**config.mk**
```make
export PLATFORM = asap7
export DESIGN_NAME = stack_unit_flat
export DESIGN_NICKNAME = d
export VERILOG_FILES = /design/src/rtl/stack_unit_if.sv /design/src/rtl/stack_unit.sv /design/src/flat_wrapper.sv
export SDC_FILE = /design/constraint.sdc
export NUM_CORES = 1
export LEC_CHECK = 0
export ABC_AREA = 1
export BUFFER_PORTS_ARGS = -buffer_cell BUFx2_ASAP7_75t_R
export CORE_UTILIZATION = 55
export CORNER = TC
export DETAILED_ROUTE_END_ITERATION = 6
export HOLD_SLACK_MARGIN = 2.0
export PLACE_DENSITY = 0.74
export SLEW_MARGIN = 10
export SYNTH_ARGS = -nofsm -noshare
export SYNTH_HDL_FRONTEND = slang
export SYNTH_SLANG_ARGS = --single-unit
export TNS_END_PERCENT = 20
```
**constraint.sdc**
```tcl
# times in ps, capacitances in fF
create_clock -name clk -period 713 [get_ports clk]
set_clock_uncertainty 15 [all_clocks]
set_input_delay 71.3 -clock clk [delete_from_list [all_inputs] [get_ports clk]]
set_output_delay 71.3 -clock clk [all_outputs]
set_load 3 [all_outputs]
```
**src/rtl/stack_unit_if.sv**
```systemverilog
// Operation/result bundle between a stack CPU and one stack_unit instance.
// The CPU side drives ops through the master modport; the stack drives results through slave.
interface stack_unit_if #(
  parameter int WIDTH = 16,
  parameter int DEPTH = 32
);
  localparam int CW = $clog2(DEPTH + 1);

  logic             op_valid;
  logic [3:0]       op;
  logic [WIDTH-1:0] push_data;
  logic             clear_err;
  logic [WIDTH-1:0] tos;
  logic [WIDTH-1:0] nos;
  logic [WIDTH-1:0] ros;
  logic [CW-1:0]    count;
  logic             empty;
  logic             full;
  logic             overflow;
  logic             underflow;
  logic             op_err;

  modport master (
    output op_valid, op, push_data, clear_err,
    input  tos, nos, ros, count, empty, full, overflow, underflow, op_err
  );

  modport slave (
    input  op_valid, op, push_data, clear_err,
    output tos, nos, ros, count, empty, full, overflow, underflow, op_err
  );
endinterface

```
**src/rtl/stack_unit.sv**
```systemverilog
// Stack engine: top three entries in registers, deeper entries spilled to an array
// indexed by count-4, one operation per clock with sticky overflow/underflow flags.
module stack_unit #(
  parameter int WIDTH = 16,
  parameter int DEPTH = 32
) (
  input  logic         clk,
  input  logic         rst,
  stack_unit_if.slave  bus
);
  localparam int CW = $clog2(DEPTH + 1);
  localparam int AW = $clog2(DEPTH);

  localparam logic [3:0] OP_NOP   = 4'd0;
  localparam logic [3:0] OP_PUSH  = 4'd1;
  localparam logic [3:0] OP_DROP  = 4'd2;
  localparam logic [3:0] OP_DUP   = 4'd3;
  localparam logic [3:0] OP_SWAP  = 4'd4;
  localparam logic [3:0] OP_ROT   = 4'd5;
  localparam logic [3:0] OP_REPL1 = 4'd6;
  localparam logic [3:0] OP_REPL2 = 4'd7;
  localparam logic [3:0] OP_CLEAR = 4'd8;

  logic [WIDTH-1:0] tos_q, tos_d;
  logic [WIDTH-1:0] nos_q, nos_d;
  logic [WIDTH-1:0] ros_q, ros_d;
  logic [CW-1:0]    cnt_q, cnt_d;
  logic             ovf_q, ovf_d;
  logic             unf_q, unf_d;
  logic             err_q;

  logic [WIDTH-1:0] mem_q [DEPTH];
  logic             mem_we;
  logic [AW-1:0]    wr_idx;
  logic [AW-1:0]    rd_idx;
  logic [WIDTH-1:0] refill;

  logic             is_full;
  logic             rej_ovf;
  logic             rej_unf;

  function automatic logic has_n(input logic [CW-1:0] c, input int n);
    return c >= CW'(n);
  endfunction

  assign is_full = (cnt_q == CW'(DEPTH));

  // Modulo-DEPTH offsets: spill slot is count-3 (old ros lands there), refill slot is count-4.
  assign wr_idx = cnt_q[AW-1:0] + AW'(DEPTH - 3);
  assign rd_idx = cnt_q[AW-1:0] + AW'(DEPTH - 4);
  assign refill = has_n(cnt_q, 4) ? mem_q[rd_idx] : '0;

  always_comb begin
    tos_d   = tos_q;
    nos_d   = nos_q;
    ros_d   = ros_q;
    cnt_d   = cnt_q;
    mem_we  = 1'b0;
    rej_ovf = 1'b0;
    rej_unf = 1'b0;
    if (bus.op_valid) begin
      unique case (bus.op)
        OP_PUSH: begin
          if (is_full) begin
            rej_ovf = 1'b1;
          end else begin
            tos_d  = bus.push_data;
            nos_d  = tos_q;
            ros_d  = nos_q;
            cnt_d  = cnt_q + CW'(1);
            mem_we = has_n(cnt_q, 3);
          end
        end
        OP_DROP: begin
          if (!has_n(cnt_q, 1)) begin
            rej_unf = 1'b1;
          end else begin
            tos_d = nos_q;
            nos_d = ros_q;
            ros_d = refill;
            cnt_d = cnt_q - CW'(1);
          end
        end
        OP_DUP: begin
          if (!has_n(cnt_q, 1)) begin
            rej_unf = 1'b1;
          end else if (is_full) begin
            rej_ovf = 1'b1;
          end else begin
            nos_d  = tos_q;
            ros_d  = nos_q;
            cnt_d  = cnt_q + CW'(1);
            mem_we = has_n(cnt_q, 3);
          end
        end
        OP_SWAP: begin
          if (!has_n(cnt_q, 2)) begin
            rej_unf = 1'b1;
          end else begin
            tos_d = nos_q;
            nos_d = tos_q;
          end
        end
        OP_ROT: begin
          if (!has_n(cnt_q, 3)) begin
            rej_unf = 1'b1;
          end else begin
            tos_d = ros_q;
            nos_d = tos_q;
            ros_d = nos_q;
          end
        end
        OP_REPL1: begin
          if (!has_n(cnt_q, 1)) begin
            rej_unf = 1'b1;
          end else begin
            tos_d = bus.push_data;
          end
        end
        OP_REPL2: begin
          if (!has_n(cnt_q, 2)) begin
            rej_unf = 1'b1;
          end else begin
            tos_d = bus.push_data;
            nos_d = ros_q;
            ros_d = refill;
            cnt_d = cnt_q - CW'(1);
          end
        end
        OP_CLEAR: begin
          tos_d = '0;
          nos_d = '0;
          ros_d = '0;
          cnt_d = '0;
        end
        default: ;
      endcase
    end
    // A new rejection in the same cycle as clear_err leaves its flag set.
    ovf_d = (ovf_q & ~bus.clear_err) | rej_ovf;
    unf_d = (unf_q & ~bus.clear_err) | rej_unf;
  end

  always_ff @(posedge clk) begin
    if (rst) begin
      tos_q <= '0;
      nos_q <= '0;
      ros_q <= '0;
      cnt_q <= '0;
      ovf_q <= 1'b0;
      unf_q <= 1'b0;
      err_q <= 1'b0;
    end else begin
      tos_q <= tos_d;
      nos_q <= nos_d;
      ros_q <= ros_d;
      cnt_q <= cnt_d;
      ovf_q <= ovf_d;
      unf_q <= unf_d;
      err_q <= rej_ovf | rej_unf;
    end
  end

  // Spill array carries no reset; count gates every read so stale slots stay hidden.
  always_ff @(posedge clk) begin
    if (mem_we && !rst) begin
      mem_q[wr_idx] <= ros_q;
    end
  end

  assign bus.tos       = tos_q;
  assign bus.nos       = nos_q;
  assign bus.ros       = ros_q;
  assign bus.count     = cnt_q;
  assign bus.empty     = (cnt_q == '0);
  assign bus.full      = is_full;
  assign bus.overflow  = ovf_q;
  assign bus.underflow = unf_q;
  assign bus.op_err    = err_q;
endmodule

```
**src/flat_wrapper.sv**
```systemverilog
// flat-port wrapper written by rule: the top's interface ports become plain ports
module stack_unit_flat 
#(
  parameter int WIDTH = 16,
  parameter int DEPTH = 32
)
  (clk, rst, bus_op_valid, bus_op, bus_push_data, bus_clear_err, bus_tos, bus_nos, bus_ros, bus_count, bus_empty, bus_full, bus_overflow, bus_underflow, bus_op_err);
  stack_unit_if #(.WIDTH(WIDTH), .DEPTH(DEPTH)) bus_i ();
  input  logic clk;
  input  logic rst;
  input wire logic [$bits(bus_i.op_valid)-1:0] bus_op_valid;
  input wire logic [$bits(bus_i.op)-1:0] bus_op;
  input wire logic [$bits(bus_i.push_data)-1:0] bus_push_data;
  input wire logic [$bits(bus_i.clear_err)-1:0] bus_clear_err;
  output wire logic [$bits(bus_i.tos)-1:0] bus_tos;
  output wire logic [$bits(bus_i.nos)-1:0] bus_nos;
  output wire logic [$bits(bus_i.ros)-1:0] bus_ros;
  output wire logic [$bits(bus_i.count)-1:0] bus_count;
  output wire logic [$bits(bus_i.empty)-1:0] bus_empty;
  output wire logic [$bits(bus_i.full)-1:0] bus_full;
  output wire logic [$bits(bus_i.overflow)-1:0] bus_overflow;
  output wire logic [$bits(bus_i.underflow)-1:0] bus_underflow;
  output wire logic [$bits(bus_i.op_err)-1:0] bus_op_err;
  assign bus_i.op_valid = bus_op_valid;
  assign bus_i.op = bus_op;
  assign bus_i.push_data = bus_push_data;
  assign bus_i.clear_err = bus_clear_err;
  assign bus_tos = bus_i.tos;
  assign bus_nos = bus_i.nos;
  assign bus_ros = bus_i.ros;
  assign bus_count = bus_i.count;
  assign bus_empty = bus_i.empty;
  assign bus_full = bus_i.full;
  assign bus_overflow = bus_i.overflow;
  assign bus_underflow = bus_i.underflow;
  assign bus_op_err = bus_i.op_err;
  stack_unit #(.WIDTH(WIDTH), .DEPTH(DEPTH)) u_core (.clk(clk), .rst(rst), .bus(bus_i));
endmodule
```
**Yosys cells after proc, flatten, opt, wreduce, memory -nomap -nowiden**

Memory sizes are Yosys's and may differ from the RTL's.
Cells that the tools add are included.

- Register bits after elaboration: 57
- Bits in writable memories: 512
- Bits of input ports: 24
- Output and inout port bits: 59
- Logic and storage cells: 92
- Memories kept: 1

Memory list:

| name | depth | width | rd ports | clocked after memory_dff | write ports | RTL line | RTL |
|---|---|---|---|---|---|---|---|
| u_core.mem_q | 32 | 16 | 1 | 0 | 1 | stack_unit.sv:32 | `logic [WIDTH-1:0] mem_q [DEPTH];` |

- $add $sub $neg: 4
- $lt $le $gt $ge: 4
- Equal/unequal tests: 16
- Mux-type cells: 41
- Bitwise logic cells: 6
- Reductions and logical operators: 13

Operator list:

| operator | count |
|---|---|
| two-way mux 16 bit | 18 |
| case mux 16 bit (7 select lines) | 2 |
| case mux 16 bit (6 select lines) | 1 |
| case mux 6 bit (5 select lines) | 1 |
| two-way mux 6 bit | 4 |
| == test 4 x 3 -> 1 bit, second input constant | 4 |
| nonzero test 7 bit | 2 |
| >= comparator 6 x 2 -> 1 bit, second input constant | 2 |
| two-way mux 1 bit | 12 |
| != test 2 x 1 -> 1 bit, second input constant | 6 |
| adder 5 bit, second input constant | 2 |
| == test 4 x 2 -> 1 bit, second input constant | 2 |
| AND reduction 8 bit | 1 |
| AND reduction 7 bit | 1 |
| adder 6 x 1 -> 6 bit, second input constant | 1 |
| == test 6 bit, second input constant | 1 |
| >= comparator 6 x 1 -> 1 bit, second input constant | 1 |
| >= comparator 6 x 3 -> 1 bit, second input constant | 1 |
| logical NOT 6 bit | 1 |
| AND reduction 6 bit | 1 |
| nonzero test 6 bit | 1 |
| subtractor 6 x 1 -> 6 bit, second input constant | 1 |
| AND reduction 5 bit | 1 |
| nonzero test 5 bit | 1 |
| other kinds (12) | 16 |

**Logic depth before layout (Yosys ltp)**

Gate-level depths: netlist (run 1).

- Depth after elaboration: 8
- Gate-level depth with buffers: 12

**Least setup slack after synthesis (run 1)**

OpenSTA, ideal clock, no wires.

- Path type: input port to flip-flop
- Start point: input bus_op[1]
- End point: register u_core.nos_q[10] (netlist: u_core.bus.nos[10])
- Library setup time: 21.5 ps
- Data arrival time: 347.4 ps
- Data required time: 676.5 ps
- Path slack: 329.1 ps
- Cell stages on the path: 11
- Buffers on the path: 3
- Cell sequence: BUFx3 -> INVx1 -> AND4x1 -> BUFx3 -> NAND2x1 -> NAND2x2 -> NOR2x2 -> INVx3 -> BUFx2 -> OAI21x1 -> AOI21x1

- Longest elaborated chain between the ends: 3

Ends and longest elaborated chain:

| element | RTL line | RTL |
|---|---|---|
| start, declared | flat_wrapper.sv:12 | `input wire logic [$bits(bus_i.op)-1:0] bus_op;` |
| == test 4 bit, or another cell as far along | stack_unit.sv:62 | `unique case (bus.op)` |
| nonzero test 7 bit (no line) or != test 2 x 1 -> 1 bit (tied branches) | -- |  |
| AND reduction 7 bit (no line) | -- |  |
| end signal, assigned | stack_unit.sv:155 | `nos_q <= nos_d;` |
| end, declared | stack_unit.sv:25 | `logic [WIDTH-1:0] nos_q, nos_d;` |

Several ways; a longest one is shown, not always the timed one.
A chain may end at the register's enable or synchronous reset.

**Worst setup path in the final report (run 1)**

- Start point: register u_core.cnt_q[1] (netlist: u_core.bus.count[1])
- End point: output bus_count[1]

RTL lines:

| element | RTL line | RTL |
|---|---|---|
| start, declared | stack_unit.sv:27 | `logic [CW-1:0] cnt_q, cnt_d;` |
| start signal, assigned | stack_unit.sv:157 | `cnt_q <= cnt_d;` |
| end, declared | flat_wrapper.sv:18 | `output wire logic [$bits(bus_i.count)-1:0] bus_count;` |

No word-level cell between the ends.

==> results.md, run 1 <==
* Status: complete, no violations
* Worst slew pin tran at 281.8 ps
* TritonCTS buffer count at 30
* Area grow syn2layout at 2.561%
* Starting Density at 55.33%
* CP Capture Type: output pin
* Flop2flop setup slack at 149 ps
* Hold_sp: bus_op_valid
* Min-Delay Endpoint: u_core.bus.overflow$_SDFF_PP0_
* Main combinational cell family by area after synthesis: compound AO/OA/AOI/OAI gates
* Wire per inst at 2.778 um
* DIE HEIGHT at 30.76 um
* Root Driver: BUFx8
* Dpl hpwl at 6480 um
* Number of global-route vias before repair at 26484
* GPL Wtd Cong at 0.5787
* P_leak at 0.4256 uW
* Number of port buffers at 82
* Share of cells above drive strength 1 at 8.709%
* Top cells by count, synth: OAI21x1, INVx1, DFFHQNx1
* CTS Buffer Depth at 3
* XOR/XNOR share of the synthesized area at 0.1058%
* Hold_buf cts at 24
* Routed WL at 10470 um
* Worst-Skew Late Latency at 108 ps
* Crit-path most repeated cell: BUFx24
* CP max FO at 32
* Slowest stage cell, crit path: DFFHQNx3
* # DRC at 0
* Worst min path class: input port to register
* Synth top area cells: DFFHQNx1, OAI21x1, NOR2x1
* Simple-Gate Fraction of Synth Area at 12.75%
* Buf/Inv on CP at 5
* DR vias/cell at 8.250
* CTS H-tree lvls at 1
* CP Cell Sequence: INVx4 > BUFx6f > BUFx24 > BUFx24 > BUFx2
* Endpoints failing setup at 0
* Core box area at 822.2 um2
* Final Hold Vio Count at 0
* Largest net degree at the start of global routing at 128
* Synth Cell Area at 454.9 um2
* GRT Util Overall at 13.20%
* Ys async rst share at 0%
* Startpoint types: register
* Share of the synthesized area in the top cell type at 35.45%
* First-pass GRT wire length at 15570 um
* Pre-antenna DRT Iters at 5
* Fin Setup TNS at 0 ps
* Fmax at 1.704 GHz
* Mapped Nets at 3634
* Final min period at 586.7 ps
* P per Cell Area at 4253 mW/mm2
* CTS sink count at 553
* Top FF cell, synth: DFFHQNx1
* Yosys cell types at 31
* Post-synth top area cell: DFFHQNx1
* Compound-Gate Fraction of Synth Area at 40.69%
* Unrepaired setup endpoints after global routing: false
* GRT Residual Overflow at 0
* Post-CTS setup repair buffer count at 0
* Row count at 106
* CTS tree: built
* Die ar. at 946.1 um2
* Post-synthesis sequential area ratio at 35.45%
* Critical path's top delay family: buffers and inverters
* WP depth at 5
* Critical Path RT at 627 ps
* Worst VDD drop at 2.247 mV
* Most common cell in the synthesized netlist: OAI21x1
* Slew margin rel. at 11.93%
* Antenna Nets Post-Route at 0
* Reg-to-reg startpoint: u_core.bus.count[2]$_SDFFE_PP0P_
* Syn_area_per_cell at 0.1260 um2
* CP Data Arrival Time at 500 ps
* Worst-path clk slew at 18 ps
* Via count at 31086
* Max incr delay on CP at 125 ps
* PostCTS Resize Cnt at 0
* Maxcap violations at 0
* Post-layout util at 56.74%
* Synthesis-stage register bit count at 553
* Hold path cells at 4
* Die Width at 30.76 um
* Yosys warnings at 2
* Final cycle utilization of the critical path at 82.29%
* Adder and majority gate portion of the synthesized area at 0%
* I/O pin total at 83
* Final Total Pwr at 1984 uW
* Final #Nets at 3505
* Post-synthesis cell count at 3610
* Max-slew violations at 0
* Worst r2r dst: u_core.mem_q[9][12]$_DFFE_PP_
* Crit Path Category: register to output pin
* R2R depth at 9
* Initial drt markers at 497
* Ant. Diodes at 0
==> worst max-delay path by stage <==
stage | startpoint | endpoint
floorplan | bus_op[1] | u_core.bus.nos[10]$_SDFFE_PP0P_
global route | u_core.bus.count[1]$_SDFFE_PP0P_ | bus_count[1]
global placement | bus_op[3] | u_core.bus.nos[0]$_SDFFE_PP0P_
CTS | u_core.bus.count[0]$_SDFFE_PP0P_ | bus_empty
detailed placement | bus_op[3] | u_core.bus.nos[0]$_SDFFE_PP0P_
finish | u_core.bus.count[1]$_SDFFE_PP0P_ | bus_count[1]
==> metal layers <==
layer / share of wire [%] / wire (um) / up-vias / track usage (%)
M5: 1.1 / 113 / 0 / 1.190
M2: 37 / 3880 / 17554 / 32.88
M4: 12 / 1280 / 91 / 2.303
M7: 0 / 0 / - / 0
M6: 0 / 0 / 0 / 0
M3: 50 / 5194 / 1939 / 27.53
M1: - / - / 11502 / -
==> final cells by class <==
type / instances / area (um2)
sequential: 553 / 161.6
clock buffer: 46 / 13.02
timing repair buffer: 164 / 14.43
inverter: 571 / 25.40
fill: 4315 / 355.7
clock inverter: 7 / 0.8311
multi-input combinational: 2161 / 243.5
tap: 266 / 7.757
==> tightest hold or removal path: stages <==
cell    delay (ps)
BUFx2           15
BUFx2           20
AO32x1          22
AND2x2          18
==> placed cells by master (no fill, tap or decap), types with 16 or more instances in the layout <==
cell      count
OAI21x1    1138
INVx1       550
DFFHQNx1    534
NOR2x1      314
AOI21x1     195
NAND2x1     156
AOI22x1     111
BUFx2       109
AO21x1       71
BUFx3        42
NAND3x1      37
BUFx16f      28
AOI211x1     23
NOR3x1       21
OR3x1        19
DFFHQNx2     17
NAND2x2      16
OAI22x1      16
==> flip-flops by register name (all words and copies together) (netlist names) <==
name and cells:
u_core.mem_q 496, u_core.bus.nos 16, u_core.bus.ros 16, u_core.bus.tos 16
u_core.bus.count 6, u_core.bus.op_err 1, u_core.bus.overflow 1, u_core.bus.underflow 1
==> report_power, final <==
group	internal, uW	total (uW)	switching, uW	leakage, uW
combinational	70.8	317	246	0.283
sequential	931	941	10.6	0.122
clock	392	726	333	0.0211
total	1390	1980	590	0.426
==> stage by stage <==
step / cell area (um2) / std cells / setup WS [ps] / hold slack, ps
floorplan: 454.9 / 3610 / 329.1 / 35.35
finish: 466.5 / 3768 / 126.3 / 10.83
global placement: 450.1 / 3689 / 148.4 / 36.63
global route: 466.5 / 3768 / 128.8 / 6.027
CTS: 465.7 / 3766 / 148.9 / 3.238
detailed placement: 450.1 / 3689 / 143.0 / 37.07
==> kinds of logic after synthesis <==
kind of cell	count (synthesis)
xor gates and xnor gates	3
AOI/OAI and AO/OA	1562
and+or+nand+nor	596
DFF	553
buffers and inverters	896
No activity file was read; power rests on OpenSTA's default activity.
==> run 2, diff against run 1 <==
- ABC_AREA: 1 -> 0
- clock period: 713 -> 580 ps (I/O delays scaled with it)
==> results.md, run 2 <==
* Status: complete, no violations (unchanged)
* CTS Buffer Depth at 3 (unchanged)
* Synthesis-stage register bit count at 553 (unchanged)
* Synth top area cells: DFFHQNx1, OA21x2, NAND2x1 (was DFFHQNx1, OAI21x1, NOR2x1)
* Die Width at 28.67 um (was 30.76 um)
* WL M4 at 1336 um (was 1280 um)
* Largest Register: u_core.mem_q (unchanged)
* DR vias/cell at 8.656 (was 8.250)
* Multi-input gate area at 198.5 um2 (was 243.5 um2)
* Fmax at 1.811 GHz
* GPL Wtd Cong at 0.6165 (was 0.5787)
* Commonest non-fill, non-tap cell in the layout: OA21x2 (was OAI21x1)
* Ant. Diodes at 0 (unchanged)
* Fin Setup TNS at 0 ps (unchanged)
* P per Cell Area at 5915 mW/mm2 (was 4253 mW/mm2)
* Via count at 28159 (was 31086)
* CTS tree: built (unchanged)
* Wire per inst at 2.939 um (was 2.778 um)
* Setup slack at placement at 64.77 ps (was 143.0 ps)
* Core box area at 704.4 um2 (was 822.2 um2)
* Post-synthesis cell count at 3044 (was 3610)
* Row count at 98 (was 106)
* Number of port buffers at 82 (unchanged)
* Post-synth top area cell: DFFHQNx1 (unchanged)
* TritonCTS buffer count at 30 (unchanged)
* Dpl hpwl at 6216 um (was 6480 um)
* Worst VDD drop at 4.695 mV (was 2.247 mV)
* Number of global-route vias before repair at 24348 (was 26484)
* Reg area at 161.3 um2 (was 161.6 um2)
* Crit Path Category: register to register (was register to output pin)
* DRT M2 WL at 3461 um (was 3880 um)
* Starting Density at 55.53% (was 55.33%)
* Final min period at 552.3 ps
* Ys async rst share at 0% (unchanged)
* Yosys cell types at 37 (was 31)
* Routed WL at 9559 um (was 10470 um)
* Yosys warnings at 2 (unchanged)
* Antenna Nets Post-Route at 0 (unchanged)
* Final Hold Vio Count at 0 (unchanged)
* Maxcap violations at 0 (unchanged)
* Post-synthesis sequential area ratio at 41.22% (was 35.45%)
* Largest net degree at the start of global routing at 171 (was 128)
* Critical Path RT at 663 ps (was 627 ps)
* Post-CTS setup repair buffer count at 0 (unchanged)
* Mapped Nets at 3068 (was 3634)
* CTS sink count at 553 (unchanged)
* Top FF cell, synth: DFFHQNx1 (unchanged)
* Worst min path class: input port to register (unchanged)
* CP Capture Type: register (was output pin)
* Max-slew violations at 0 (unchanged)
* CTS H-tree lvls at 1 (unchanged)
* CP Data Arrival Time at 636 ps (was 500 ps)
* First-pass GRT wire length at 14190 um (was 15570 um)
* I/O pin total at 83 (unchanged)
* Final cycle utilization of the critical path at 95.22%
* Most common cell in the synthesized netlist: OA21x2 (was OAI21x1)
* Final #Nets at 3007 (was 3505)
* GRT Util Overall at 13.49% (was 13.20%)
* Startpoint types: register (unchanged)
* Pre-antenna DRT Iters at 5 (unchanged)
* Area grow syn2layout at 4.282% (was 2.561%)
* P_leak at 0.4351 uW (was 0.4256 uW)
* Root Driver: BUFx8 (unchanged)
* DIE HEIGHT at 28.67 um (was 30.76 um)
* Slew margin rel. at 25.18% (was 11.93%)
* Syn_area_per_cell at 0.1285 um2 (was 0.1260 um2)
* # fillers at 3474 (was 4315)
* Max reg flops at 496 (unchanged)
* Endpoints failing setup at 0 (unchanged)
* # DRC at 0 (unchanged)
* CP max FO at 94 (was 32)
* Die ar. at 821.9 um2 (was 946.1 um2)
* Synth Cell Area at 391.2 um2 (was 454.9 um2)
* Share of cells above drive strength 1 at 38.58% (was 8.709%)
* Unrepaired setup endpoints after global routing: false (unchanged)
* Worst-Skew Late Latency at 106 ps (was 108 ps)
* Initial drt markers at 817 (was 497)
* Share of the synthesized area in the top cell type at 41.22% (was 35.45%)
* Top sig layer: M7 (was M5)
* Final worst slack at 27.71 ps (was 126.3 ps)
* Top cells by count, synth: OA21x2, DFFHQNx1, NAND2x1 (was OAI21x1, INVx1, DFFHQNx1)
* M3 routed WL at 4547 um (was 5194 um)
* Worst-path clk slew at 18 ps (about the same)
* GRT Residual Overflow at 0 (unchanged)
* Most frequent cells in the layout: OA21x2, DFFHQNx1, NAND2x1 (was OAI21x1, INVx1, DFFHQNx1)
* Worst slew pin tran at 239.4 ps (was 281.8 ps)
==> run 2: changes by cell type in the layout (fill, tap and decap cells not counted), moves of 35 or more <==
cell / previous run / this run
NAND3x1: 37 / 1
AO21x1: 71 / 232
AOI21x1: 195 / 12
OA21x2: 6 / 596
OR2x2: 1 / 41
OAI21x1: 1138 / 45
AOI22x1: 111 / 4
AND2x2: 12 / 85
NOR2x1: 314 / 54
NAND2x1: 156 / 523
AO221x1: 0 / 35
OA211x2: 0 / 148
INVx1: 550 / 205
==> run 2: kinds of logic (layout without fill, tap and decap cells) <==
group,count (synthesis),in the layout,share of synthesized area (%)
AO/OA/AOI/OAI,1178,1178,32.26
XOR/XNOR,3,3,0.1230
buffers and inverters,501,464,8.028
flip-flops,553,553,41.22
AND/OR/NAND/NOR,809,809,18.36
==> run 2: cell type report <==
| cell class | instances | area share [%] |
|---|---|---|
| multi-input combinational | 1990 | 48.67 |
| sequential | 553 | 39.54 |
| inverter | 208 | 2.244 |
| tap | 246 | 1.758 |
| clock buffer | 48 | 3.252 |
| clock inverter | 8 | 0.2395 |
| timing repair buffer | 200 | 4.296 |
==> run 2: report_power, final <==
part | switching, uW | total [uW] | internal [uW]
Clock | 409 | 899 | 491
Sequential | 21.6 | 1180 | 1160
Combinational | 187 | 331 | 143
Total | 618 | 2410 | 1800
==> run 2: worst max-delay path: stages, from the launching register on <==
cell and delay [ps]:
DFFHQNx3 89, BUFx10 35, BUFx24 27, BUFx24 50
BUFx6f 39, OA211x2 75, OR3x1 33, AO21x1 29
AO32x1 31, OA21x2 24
==> run 2: through the flow <==
stage | power, uW | util [%] | cells | instance area, um2 | hold WS, ps
after floorplan | 1491 | - | 3044 | 391.2 | 44.85
after global placement | 1540 | 55.48 | 3167 | 390.8 | 49.14
after detailed placement | 1542 | 55.48 | 3167 | 390.8 | 48.91
after CTS | 2406 | 57.79 | 3251 | 407.1 | 7.924
after global routing | 2452 | 57.91 | 3253 | 407.9 | 9.023
final | 2413 | 57.91 | 3253 | 407.9 | 12.24
==> run 2: path summary, 6_finish.rpt <==
kind | from | end | slack [ps] | depth (start not counted)
max | u_core.bus.count[1]$_SDFFE_PP0P_ | u_core.bus.ros[12]$_SDFFE_PP0P_ | 28 | 9
min | bus_op[2] | u_core.bus.count[1]$_SDFFE_PP0P_ | 12 | 4
max reg2reg | u_core.bus.count[1]$_SDFFE_PP0P_ | u_core.bus.ros[12]$_SDFFE_PP0P_ | 28 | 9
min reg2reg | u_core.mem_q[12][1]$_DFFE_PP_ | u_core.mem_q[12][1]$_DFFE_PP_ | 49 | 2
==> run 2: timing repair <==
action	4_1_cts	5_1_grt
hold endpoints to repair	29	0
hold buffers	28	0
gates resized for setup	0	0
==> run 2: layer usage <==
metal	up-vias	GRT usage, %
M7	-	0.2703
M6	4	0.03735
M5	4	1.930
M4	150	3.589
M3	2118	26.88
M2	15656	33.22
M1	10227	-
